==> src/rtl/avr_dmem_arbiter.sv <==
// Two-master arbiter for the AVR single-port data RAM: CPU has priority and an
// anti-starvation counter forces a bounded external burst after MAX_WAIT conflicts.
module avr_dmem_arbiter #(
  parameter int ADDR_W    = 11,
  parameter int MAX_WAIT  = 4,
  parameter int BURST_MAX = 4
) (
  input  logic              CLK,
  input  logic              RST,
  input  logic              cpu_req,
  input  logic              cpu_we,
  input  logic [15:0]       cpu_addr,
  input  logic [7:0]        cpu_wdata,
  output logic [7:0]        cpu_rdata,
  output logic              cpu_rvalid,
  output logic              cpu_stall,
  input  logic              ext_req,
  input  logic              ext_we,
  input  logic [15:0]       ext_addr,
  input  logic [7:0]        ext_wdata,
  output logic              ext_gnt,
  output logic [7:0]        ext_rdata,
  output logic              ext_rvalid,
  output logic [ADDR_W-1:0] mem_addr,
  output logic              mem_we,
  output logic [7:0]        mem_di,
  input  logic [7:0]        mem_do
);

  localparam int WW = $clog2(MAX_WAIT + 1);
  localparam int BW = $clog2(BURST_MAX + 1);

  typedef enum logic {CPU_OWN = 1'b0, EXT_OWN = 1'b1} owner_t;

  owner_t        owner;
  logic [WW-1:0] wait_cnt;
  logic [BW-1:0] burst_cnt;
  logic          cpu_gnt;
  logic          ext_gnt_i;
  logic          rd_cpu_q;
  logic          rd_ext_q;

  // Handshake: a request is held stable until granted; a grant (cpu: ~cpu_stall,
  // ext: ext_gnt) in a cycle means the access is performed at the closing edge.
  always_comb begin
    cpu_gnt   = 1'b0;
    ext_gnt_i = 1'b0;
    if (!RST) begin
      if (owner == CPU_OWN) begin
        cpu_gnt   = cpu_req;
        ext_gnt_i = ext_req & ~cpu_req;
      end else begin
        ext_gnt_i = ext_req;
      end
    end
  end

  always_comb begin
    mem_addr = cpu_addr[ADDR_W-1:0];
    mem_di   = cpu_wdata;
    mem_we   = cpu_gnt & cpu_we;
    if (ext_gnt_i) begin
      mem_addr = ext_addr[ADDR_W-1:0];
      mem_di   = ext_wdata;
      mem_we   = ext_we;
    end
  end

  assign cpu_stall  = cpu_req & ~cpu_gnt;
  assign ext_gnt    = ext_gnt_i;
  assign cpu_rvalid = rd_cpu_q;
  assign ext_rvalid = rd_ext_q;
  assign cpu_rdata  = mem_do;
  assign ext_rdata  = mem_do;

  // Upper address bits are deliberately dropped: the RAM aliases across them.
  logic unused_addr_bits;
  assign unused_addr_bits = ^{cpu_addr[15:ADDR_W], ext_addr[15:ADDR_W]};

  always_ff @(posedge CLK or posedge RST) begin
    if (RST) begin
      owner     <= CPU_OWN;
      wait_cnt  <= '0;
      burst_cnt <= '0;
      rd_cpu_q  <= 1'b0;
      rd_ext_q  <= 1'b0;
    end else begin
      rd_cpu_q <= cpu_gnt & ~cpu_we;
      rd_ext_q <= ext_gnt_i & ~ext_we;
      case (owner)
        CPU_OWN: begin
          if (cpu_req && ext_req) begin
            if (wait_cnt >= WW'(MAX_WAIT - 1)) begin
              owner     <= EXT_OWN;
              wait_cnt  <= '0;
              burst_cnt <= '0;
            end else begin
              wait_cnt <= wait_cnt + 1'b1;
            end
          end else begin
            wait_cnt <= '0;
          end
        end
        EXT_OWN: begin
          if (ext_req && burst_cnt != BW'(BURST_MAX - 1)) begin
            burst_cnt <= burst_cnt + 1'b1;
          end else begin
            // Burst exhausted or the external master went idle.
            owner     <= CPU_OWN;
            wait_cnt  <= '0;
            burst_cnt <= '0;
          end
        end
        default: owner <= CPU_OWN;
      endcase
    end
  end

endmodule
==> config.mk <==
export PLATFORM = ihp-sg13g2
export DESIGN_NAME = avr_dmem_arbiter
export DESIGN_NICKNAME = d
export VERILOG_FILES = /design/src/rtl/avr_dmem_arbiter.sv
export SDC_FILE = /design/constraint.sdc
export NUM_CORES = 1
export LEC_CHECK = 0
export BUFFER_PORTS_ARGS = -buffer_cell sg13g2_buf_2
export CORE_AREA = 24 24 87 90
export DETAILED_ROUTE_END_ITERATION = 8
export DIE_AREA = 0 0 111 114
export PLACE_DENSITY = 0.78
export SLEW_MARGIN = 20
export SYNTH_ARGS = -nofsm -noshare
export SYNTH_HDL_FRONTEND = slang
export SYNTH_SLANG_ARGS = --single-unit
==> constraint.sdc <==
create_clock -name CLK -period 2.2 [get_ports CLK]
set_clock_uncertainty 0.05 [all_clocks]
set_input_delay 0.22 -clock CLK [delete_from_list [all_inputs] [get_ports CLK]]
set_output_delay 0.22 -clock CLK [all_outputs]
set_load 0.03 [all_outputs]
==> impl_metrics.tcl, run 1 <==
set metrics [dict create \
    status "finished, final reports clean" \
    holdCritPathClass "in -> reg" \
    rr_worst_depth 3 \
    cts_tree "done" \
    io_buffers 67 \
    nets 200 \
    fillCellCount 229 \
    fp.dieArea_mm2 0.0127 \
    place_hpwl_um 3940 \
    drive_above_1_share 0.529 \
    ys.warnings.count 1 \
    area_growth_pct 32.8 \
    crit_arrival_ps 1370 \
    rsz0062_at_grt "no" \
    criticalPathCategory "reg -> out" \
    grt_overflow 0 \
    slew_headroom 0.913 \
    avgSynthCellArea_um2 15.8 \
    hold_viol_final 0 \
    yosysUniqueCellTypes 23 \
    pre_cts_slack_ps 722 \
    yosysSeqAreaShare 0.302 \
    finalMaxSlewViolations 0 \
    holdBufCountCts 0 \
    cap_violations 0 \
    clock_sinks 8 \
    syn-instance-count 82 \
    finalWorstSetupSlack_ps 555 \
    wl_per_cell_um 32.1 \
    cp-end-kind "primary output" \
    rows 16 \
    worstSetupEndpoint "mem_di[1]" \
    reg2reg_setup_slack_ps 1260 \
    ctsResizeCount 0 \
    antenna_found_initial 0 \
    p_leak_nw 141 \
    synthTopCellsByArea "dfrbpq_1 30%, mux2_1 25%, buf_1 8.9%" \
    multi_input_area_um2 660 \
    grt_pass1_wl_um 6110 \
    fin_tns_setup_ps 0 \
    timing.final.crit_share 0.748 \
    r2r-end "ext_rvalid" \
    root_buffer "buf_2" \
    crit_start "owner" \
    htree_levels 1 \
    n_antenna_cell 0 \
    fmax_ghz 0.608 \
    grtUsageTotal 0.0468 \
    routabilityCongestion 0.591 \
    crit_fanout 8 \
    cp_data_required_time_ps 1930 \
    die-width_um 111 \
    max-vdd-ir-drop_mv 0.642 \
    yosys.area.top_type "dfrbpq_1" \
    power.density_mw_per_mm2 221 \
    firstDrtPassIters 4 \
    regToRegStartpoint "owner" \
    first_global_vias 755 \
    clkTransAtPathRegs_ps 50 \
    layout_min_cycle_time_ps 1640 \
    cts_setup_buffers 0 \
    antenna_left 0 \
    clock_latency_ps 150 \
    synth_top_area_frac 0.302 \
    synth_seq_cells 8 \
    drc 0 \
    tapCellCount 0 \
    seq_area_um2 392 \
    initial_core_util 0.342 \
    vias_per_cell 5.58 \
    crit_path_start_kind "register" \
    syn_nets 144 \
    vias 759 \
    worst_pin_slew_ps 219 \
    holdPathStages 2 \
    numCtsBuffers 3 \
    drv_fanout 0 \
    clk_path_buf_depth 2 \
    grt_max_degree 9 \
    setup_viol 0 \
    drt_wl_total_um 4370 \
    core_area_mm2 0.00380 \
    die_h_um 114 \
    ioPinCount 102 \
    synth_area_mm2 0.00130 \
    drt_iter0_drc 31 \
]
report_power, final:
group	switching (mW)	internal, mW
clock network	0.0289	0.0269
registers	0.00587	0.207
logic	0.0583	0.0554
Yosys cell counts:
master and n:
buf_8 1, dfrbpq_1 8, mux2_2 1, nor3_1 1, nand2b_1 2, nor2b_1 4, inv_1 3, and2_1 2
buf_1 16, or2_1 1, nand4_1 1, buf_16 2, a22oi_1 1, mux2_1 18, a21o_1 1, nand3b_1 2
nand2_1 4, a21oi_1 2, o21ai_1 4, nor2_1 1, nand3_1 5, and3_1 1, nand2b_2 1
layer usage:
layer / up-vias / GRT usage / wire length, um / share of wire
Metal1: 382 / - / - / -
Metal2: 355 / 0.135 / 2690 / 0.62
Metal3: 22 / 0.0622 / 1590 / 0.36
Metal4: 0 / 0.000386 / 87 / 0.020
Metal5: - / 0 / 0 / 0
layout by cell type, fill, tap and decap left out, types with 2 or more instances in the layout:
master	instances
a21oi_1	2
nand2_1	4
mux2_1	18
nand2b_1	2
buf_1	3
inv_1	3
o21ai_1	4
nor2b_1	4
dfrbpq_1	8
buf_2	70
and2_1	2
nand3b_1	2
nand3_1	5
sequential cells by signal, indices dropped and copies added (netlist names):
signal	cells
cpu_rvalid	1
wait_cnt	2
burst_cnt	3
ext_rvalid	1
owner	1
cell families (layout without fill, tap and decap cells):
family,Yosys count,count (layout),synth area share
and+or+nand+nor,25,25,0.182
muxes,19,19,0.267
buffers and inverters,22,76,0.190
DFF,8,8,0.302
AOI/OAI and AO/OA,8,8,0.0600
worst min-delay path by stage:
stage	startpoint	end	slack, ps
floorplan	burst_cnt[2]	burst_cnt[2]	200
global placement	burst_cnt[2]	burst_cnt[2]	210
detailed placement	burst_cnt[2]	burst_cnt[2]	220
CTS	cpu_we	cpu_rvalid	140
global route	cpu_we	cpu_rvalid	130
finish	ext_we	ext_rvalid	140
worst max-delay path: stages, from the launching register on:
cell and delay [ps]:
dfrbpq_1 240, nand2b_2 130, and3_1 270, buf_1 250, mux2_1 220, buf_2 120
per-stage QoR:
stage / power, mW / hold slack (ps) / cells / util / instance area [um2]
2_1_floorplan: 0.301 / 204 / 82 / - / 1300
3_3_place_gp: 0.327 / 213 / 133 / 0.447 / 1700
3_5_place_dp: 0.330 / 223 / 133 / 0.447 / 1700
4_1_cts: 0.385 / 138 / 136 / 0.454 / 1730
5_1_grt: 0.401 / 129 / 136 / 0.454 / 1730
6_report: 0.382 / 140 / 136 / 0.454 / 1730
area by class of cell:
| cell class | instances | area share |
|---|---|---|
| clock buffer | 3 | 0.0158 |
| inverter | 3 | 0.00946 |
| multi-input combinational | 52 | 0.383 |
| sequential | 8 | 0.227 |
| timing repair buffer | 70 | 0.365 |
(Power assumes the default switching activity.)
==> inputs of run 2 (changes only) <==
Clock period 2.2 ns to 1.59 ns, I/O delays scaled along.
==> run 2 against run 1 <==
- largest cell class unchanged
- via count up 3.2%
- final cell count unchanged
- non-clock buffer count unchanged
- combinational power up 39%
- wire length up 4.1%
- largest power group unchanged
- first-iteration DRC count up 42%
- setup slack worse by 400 ps
- critical path depth unchanged
==> impl_metrics.tcl, run 2 (synthesis gave the netlist of run 1 again) <==
set metrics [dict create \
    final_cell_mix "72 x buf_2, 18 x mux2_1, 8 x dfrbpq_1" \
    cp-end-kind "primary output" \
    crit_path_start_kind "register" \
    wl_per_cell_um 33.4 \
    drive_above_1_share 0.551 \
    metal4WireLength_um 121 \
    max_stage_delay_ps 230 \
    cap_violations 0 \
    root_buffer "buf_2" \
    slowest_stage "dfrbpq_1" \
    fp.dieArea_mm2 0.0127 \
    vias_per_cell 5.76 \
    die-width_um 111 \
    largest_register_ffs 3 \
    final_cells 136 \
    clkTransAtPathRegs_ps 50 \
    dp_cells 133 \
    cp_top_family "simple AND/OR/NAND/NOR gates" \
    n_antenna_cell 0 \
    numCtsBuffers 3 \
    fillCellCount 243 \
    crit_arrival_ps 1220 \
    criticalPathCategory "reg -> out" \
    antenna_left 0 \
    holdPathStages 2 \
    largest_register "burst_cnt" \
    reg2reg_setup_slack_ps 710 \
    grtUsageTotal 0.0483 \
    layout_min_cycle_time_ps 1430 \
    power.density_mw_per_mm2 308 \
    rows 16 \
    antenna_found_initial 0 \
    grt_pass1_wl_um 6330 \
    crit_top_cell "buf_2" \
    first_global_vias 794 \
    rsz0062_at_grt "no" \
    drc 0 \
    initial_core_util 0.342 \
    cp_data_required_time_ps 1380 \
    crit_fanout 8 \
    drt_wl_total_um 4540 \
    worstPathCellList "nand2b_2 -> and3_2 -> buf_2 -> mux2_1 -> buf_2" \
    p_leak_nw 138 \
    routedLengthmetal2_um 2780 \
    finalMaxSlewViolations 0 \
    clk_path_buf_depth 2 \
    die_h_um 114 \
    timing.final.crit_share 0.901 \
    fin_tns_setup_ps 0 \
    holdCritPathClass "in -> reg" \
    io_buffers 67 \
    r2r-end "ext_rvalid" \
    final_common_cell "buf_2" \
    hold_viol_final 0 \
    area_growth_pct 33.1 \
    fmax_ghz 0.698 \
    holdCritStartpoint "ext_we" \
    regToRegStartpoint "owner" \
    clock_sinks 8 \
    drt_iter0_drc 44 \
    hold_path_end "ext_rvalid" \
    dr.max_layer_used "Metal5" \
    core_area_mm2 0.00380 \
    max-vdd-ir-drop_mv 1.75 \
    path_buf_inv 2 \
    drv_fanout 0 \
    place_hpwl_um 4060 \
    tapCellCount 0 \
    status "finished, final reports clean" \
    nets 200 \
    clock_latency_ps 150 \
    rr_worst_depth 3 \
    htree_levels 1 \
    largestRegisters "burst_cnt (3), wait_cnt (2)" \
    cts_setup_buffers 0 \
    setup_viol 0 \
    slew_headroom 0.912 \
    firstDrtPassIters 4 \
    vias 783 \
    routabilityCongestion 0.591 \
    ioPinCount 102 \
    grt_overflow 0 \
    cts_tree "done" \
    dr_wl_metal3_um 1630 \
    grt_max_degree 9 \
    worst_pin_slew_ps 221 \
]
-- run 2: changes by cell type in the layout (fill, tap and decap cells not counted) --
| cell | delta |
|---|---|
| buf_1 | -2 |
| and3_1 | -1 |
| and3_2 | +1 |
| buf_2 | +2 |
-- run 2: power by group --
group | total [mW] | switching (mW) | internal (mW)
clock | 0.0784 | 0.0410 | 0.0373
sequential | 0.295 | 0.00907 | 0.286
combinational | 0.159 | 0.0813 | 0.0773
total | 0.532 | 0.131 | 0.400
-- run 2: worst register-to-register path: stages (launching register included) --
cell and delay (ps):
dfrbpq_1 230, nand2b_2 120, and3_2 230, nor2b_1 120
-- run 2: cell type report --
class	count	area, um2	share of cell area
multi-input combinational	52	660	0.382
timing repair buffer	70	633	0.366
sequential	8	392	0.227
clock buffer	3	27.2	0.0157
inverter	3	16.3	0.00944
-- run 2: per-layer routing --
metal | vias up | track usage
Metal5 | - | 0
Metal4 | 4 | 0.000386
Metal1 | 383 | -
Metal2 | 359 | 0.139
Metal3 | 37 | 0.0645
-- run 2: timing repair --
| item | CTS | global route |
|---|---|---|
| hold buffers | 0 | 0 |
| endpoints found under the setup margin | 0 | 6 |
| resized for setup | 0 | 1 |
-- run 2: worst max path at each step --
| stage | start | end | slack (ps) | cells past startpoint |
|---|---|---|---|---|
| final | owner | mem_di[0] | 160 | 5 |
| after global routing | owner | mem_di[3] | 70 | 5 |
| after CTS | owner | mem_addr[7] | 70 | 5 |
| after detailed placement | owner | mem_addr[7] | 250 | 5 |
| after global placement | owner | mem_addr[7] | 260 | 5 |
| after floorplan | RST | mem_addr[0] | 520 | 5 |
-- run 2: per-stage QoR --
| stage | power, mW | cell area [um2] | util | hold slack [ps] | setup WS (ps) |
|---|---|---|---|---|---|
| final | 0.532 | 1730 | 0.455 | 83.6 | 158 |
| after global routing | 0.555 | 1730 | 0.455 | 75.4 | 71.5 |
| after CTS | 0.533 | 1730 | 0.455 | 79.9 | 71.0 |
| after detailed placement | 0.458 | 1700 | 0.448 | 229 | 246 |
| after global placement | 0.453 | 1700 | 0.448 | 213 | 258 |
| after floorplan | 0.416 | 1300 | - | 162 | 518 |
==> inputs of run 3 (changes only) <==
Settings changed: ABC_AREA set to 1, CORE_AREA 24 24 87 90 to unset, CORE_MARGIN set to 24, CORE_UTILIZATION set to 34, DIE_AREA 0 0 111 114 to unset, PLACE_DENSITY 0.78 to 0.79, SLEW_MARGIN 20 to unset.
==> run 3 against run 2 <==
- register-to-register slack better by 140 ps
- die area down 3.8%
- utilization up 6.7 points
- area after synthesis up 1.7%
- fmax up 8.4%
- hold slack better by 0.89 ps
- power down 3.2%
- wire length down 10%
- global-route usage down 0.44 points
- non-clock buffer count up 3
- sequential cell count unchanged
- combinational power down 3%
- critical path type unchanged
- largest cell class is now non-clock buffers
- highest routed layer is now Metal4
==> impl_metrics.tcl, run 3 <==
set metrics [dict create \
    drc 0 \
    grt_max_degree 9 \
    multi_input_area_um2 617 \
    yosysUniqueCellTypes 17 \
    nets 249 \
    vias_per_cell 4.55 \
    n_antenna_cell 0 \
    yosys.area.top_type "dfrbpq_1" \
    wl_per_cell_um 22.1 \
    htree_levels 1 \
    power.density_mw_per_mm2 281 \
    timing.final.crit_share 0.831 \
    rr_worst_depth 5 \
    drt_iter0_drc 43 \
    cts_setup_buffers 0 \
    ys.warnings.count 1 \
    largest_register_ffs 3 \
    holdPathStages 2 \
    fin_area_mm2 0.00183 \
    worstSetupEndpoint "mem_addr[6]" \
    busiest_layer "Metal2" \
    drv_fanout 0 \
    largestRegisters "burst_cnt (3), wait_cnt (2)" \
    slew_headroom 0.916 \
    clock_sinks 8 \
    tapCellCount 0 \
    hold_viol_final 0 \
    routabilityCongestion 0.594 \
    final_common_cell "buf_2" \
    dp_cells 182 \
    first_global_vias 841 \
    numCtsBuffers 3 \
    finalMaxSlewViolations 0 \
    crit_path_start_kind "register" \
    grtUsageTotal 0.0439 \
    clock_latency_ps 150 \
    synth_top_area_frac 0.297 \
    setup_viol 0 \
    fmax_ghz 0.757 \
    cp_data_required_time_ps 1380 \
    regToRegStartpoint "owner" \
    die-width_um 110 \
    place_hpwl_um 3750 \
    crit_start "owner" \
    ctsResizeCount 0 \
    fp.dieArea_mm2 0.0122 \
    cts_tree "done" \
    crit_arrival_ps 1110 \
    synth_area_mm2 0.00132 \
    ioPinCount 102 \
    grt_use_metal3 0.0707 \
    grt_pass1_wl_um 5790 \
    die_h_um 110 \
    clk_path_buf_depth 2 \
    syn-instance-count 129 \
    io_buffers 67 \
    avgSynthCellArea_um2 10.2 \
    layout_min_cycle_time_ps 1320 \
    root_buffer "buf_2" \
    synth_seq_cells 8 \
    cap_violations 0 \
    synth_most_common_cell "nand2_1" \
    largest_register "burst_cnt" \
    worst_pin_slew_ps 211 \
    syn_nets 191 \
    final_cell_mix "70 x buf_2, 37 x nand2_1, 25 x inv_1" \
    synthTopCellsByArea "dfrbpq_1 30%, nand2_1 20%, o21ai_1 14%" \
    place_area_mm2 0.00180 \
    drt_wl_total_um 4080 \
    final_cells 185 \
    vias 842 \
    postLayoutCoreUtil 0.521 \
    clkTransAtPathRegs_ps 40 \
    cp-end-kind "primary output" \
    r2r-end "ext_rvalid" \
    fillCellCount 216 \
    drive_above_1_share 0.400 \
    rsz0062_at_grt "no" \
    grt_overflow 0 \
    holdCritPathClass "in -> reg" \
    area_growth_pct 38.6 \
    fin_tns_setup_ps 0 \
    max-vdd-ir-drop_mv 3.48 \
    yosys-top-cells-count "37 x nand2_1, 25 x inv_1, 20 x o21ai_1" \
    rows 15 \
    reg2reg_setup_slack_ps 850 \
    metal2_usage 0.108 \
    antenna_left 0 \
    crit_fanout 8 \
    criticalPathCategory "reg -> out" \
    p_leak_nw 115 \
    synth-main-ff-cell "dfrbpq_1" \
    seq_area_um2 392 \
    core_area_mm2 0.00351 \
    grt_use_metal4 0.00116 \
    initial_core_util 0.376 \
    holdBufCountCts 0 \
    antenna_found_initial 0 \
    firstDrtPassIters 4 \
    yosysSeqAreaShare 0.297 \
    status "finished, final reports clean" \
]
==> run 3: stage by stage <==
step | hold WS [ps] | total power, mW | worst slack, ps
floorplan | 165 | 0.398 | 673
global placement | 238 | 0.439 | 446
detailed placement | 239 | 0.444 | 420
CTS | 85.3 | 0.517 | 272
global route | 83.0 | 0.537 | 153
finish | 84.5 | 0.515 | 269
==> run 3: worst min path at each step <==
stage	from	endpoint	slack [ps]
floorplan	ext_we	ext_rvalid	160
global placement	ext_we	ext_rvalid	240
detailed placement	ext_we	ext_rvalid	240
CTS	ext_we	ext_rvalid	90
global route	cpu_we	cpu_rvalid	80
finish	ext_we	ext_rvalid	80
==> run 3: power by group <==
part           switching (mW)  internal [mW]
Sequential            0.00394          0.281
Clock                  0.0370         0.0371
Combinational          0.0904         0.0648
Total                   0.131          0.383
==> run 3: cell type report <==
| type | count | area share |
|---|---|---|
| sequential | 8 | 0.214 |
| inverter | 26 | 0.0783 |
| clock buffer | 3 | 0.0149 |
| timing repair buffer | 73 | 0.356 |
| multi-input combinational | 75 | 0.337 |
==> run 3: worst max-delay path, stage by stage (launching register included) <==
cell      delay, ps
dfrbpq_1        200
inv_2            40
nand2_2          60
nand2_2          60
buf_1           140
buf_1           190
nand2_1          80
o21ai_1          50
buf_2           140
==> run 3: per-layer routing <==
layer / part of all wire / wire [um]
Metal5: 0 / 0
Metal4: 0.012 / 47
Metal3: 0.44 / 1790
Metal2: 0.55 / 2240
==> run 3: cell families (layout without fill, tap and decap cells) <==
logic type,Yosys count,in the layout,share of synthesized area
buffers and inverters,46,102,0.236
AO/OA/AOI/OAI,21,21,0.144
flip-flops,8,8,0.297
AND/OR/NAND/NOR,54,54,0.323
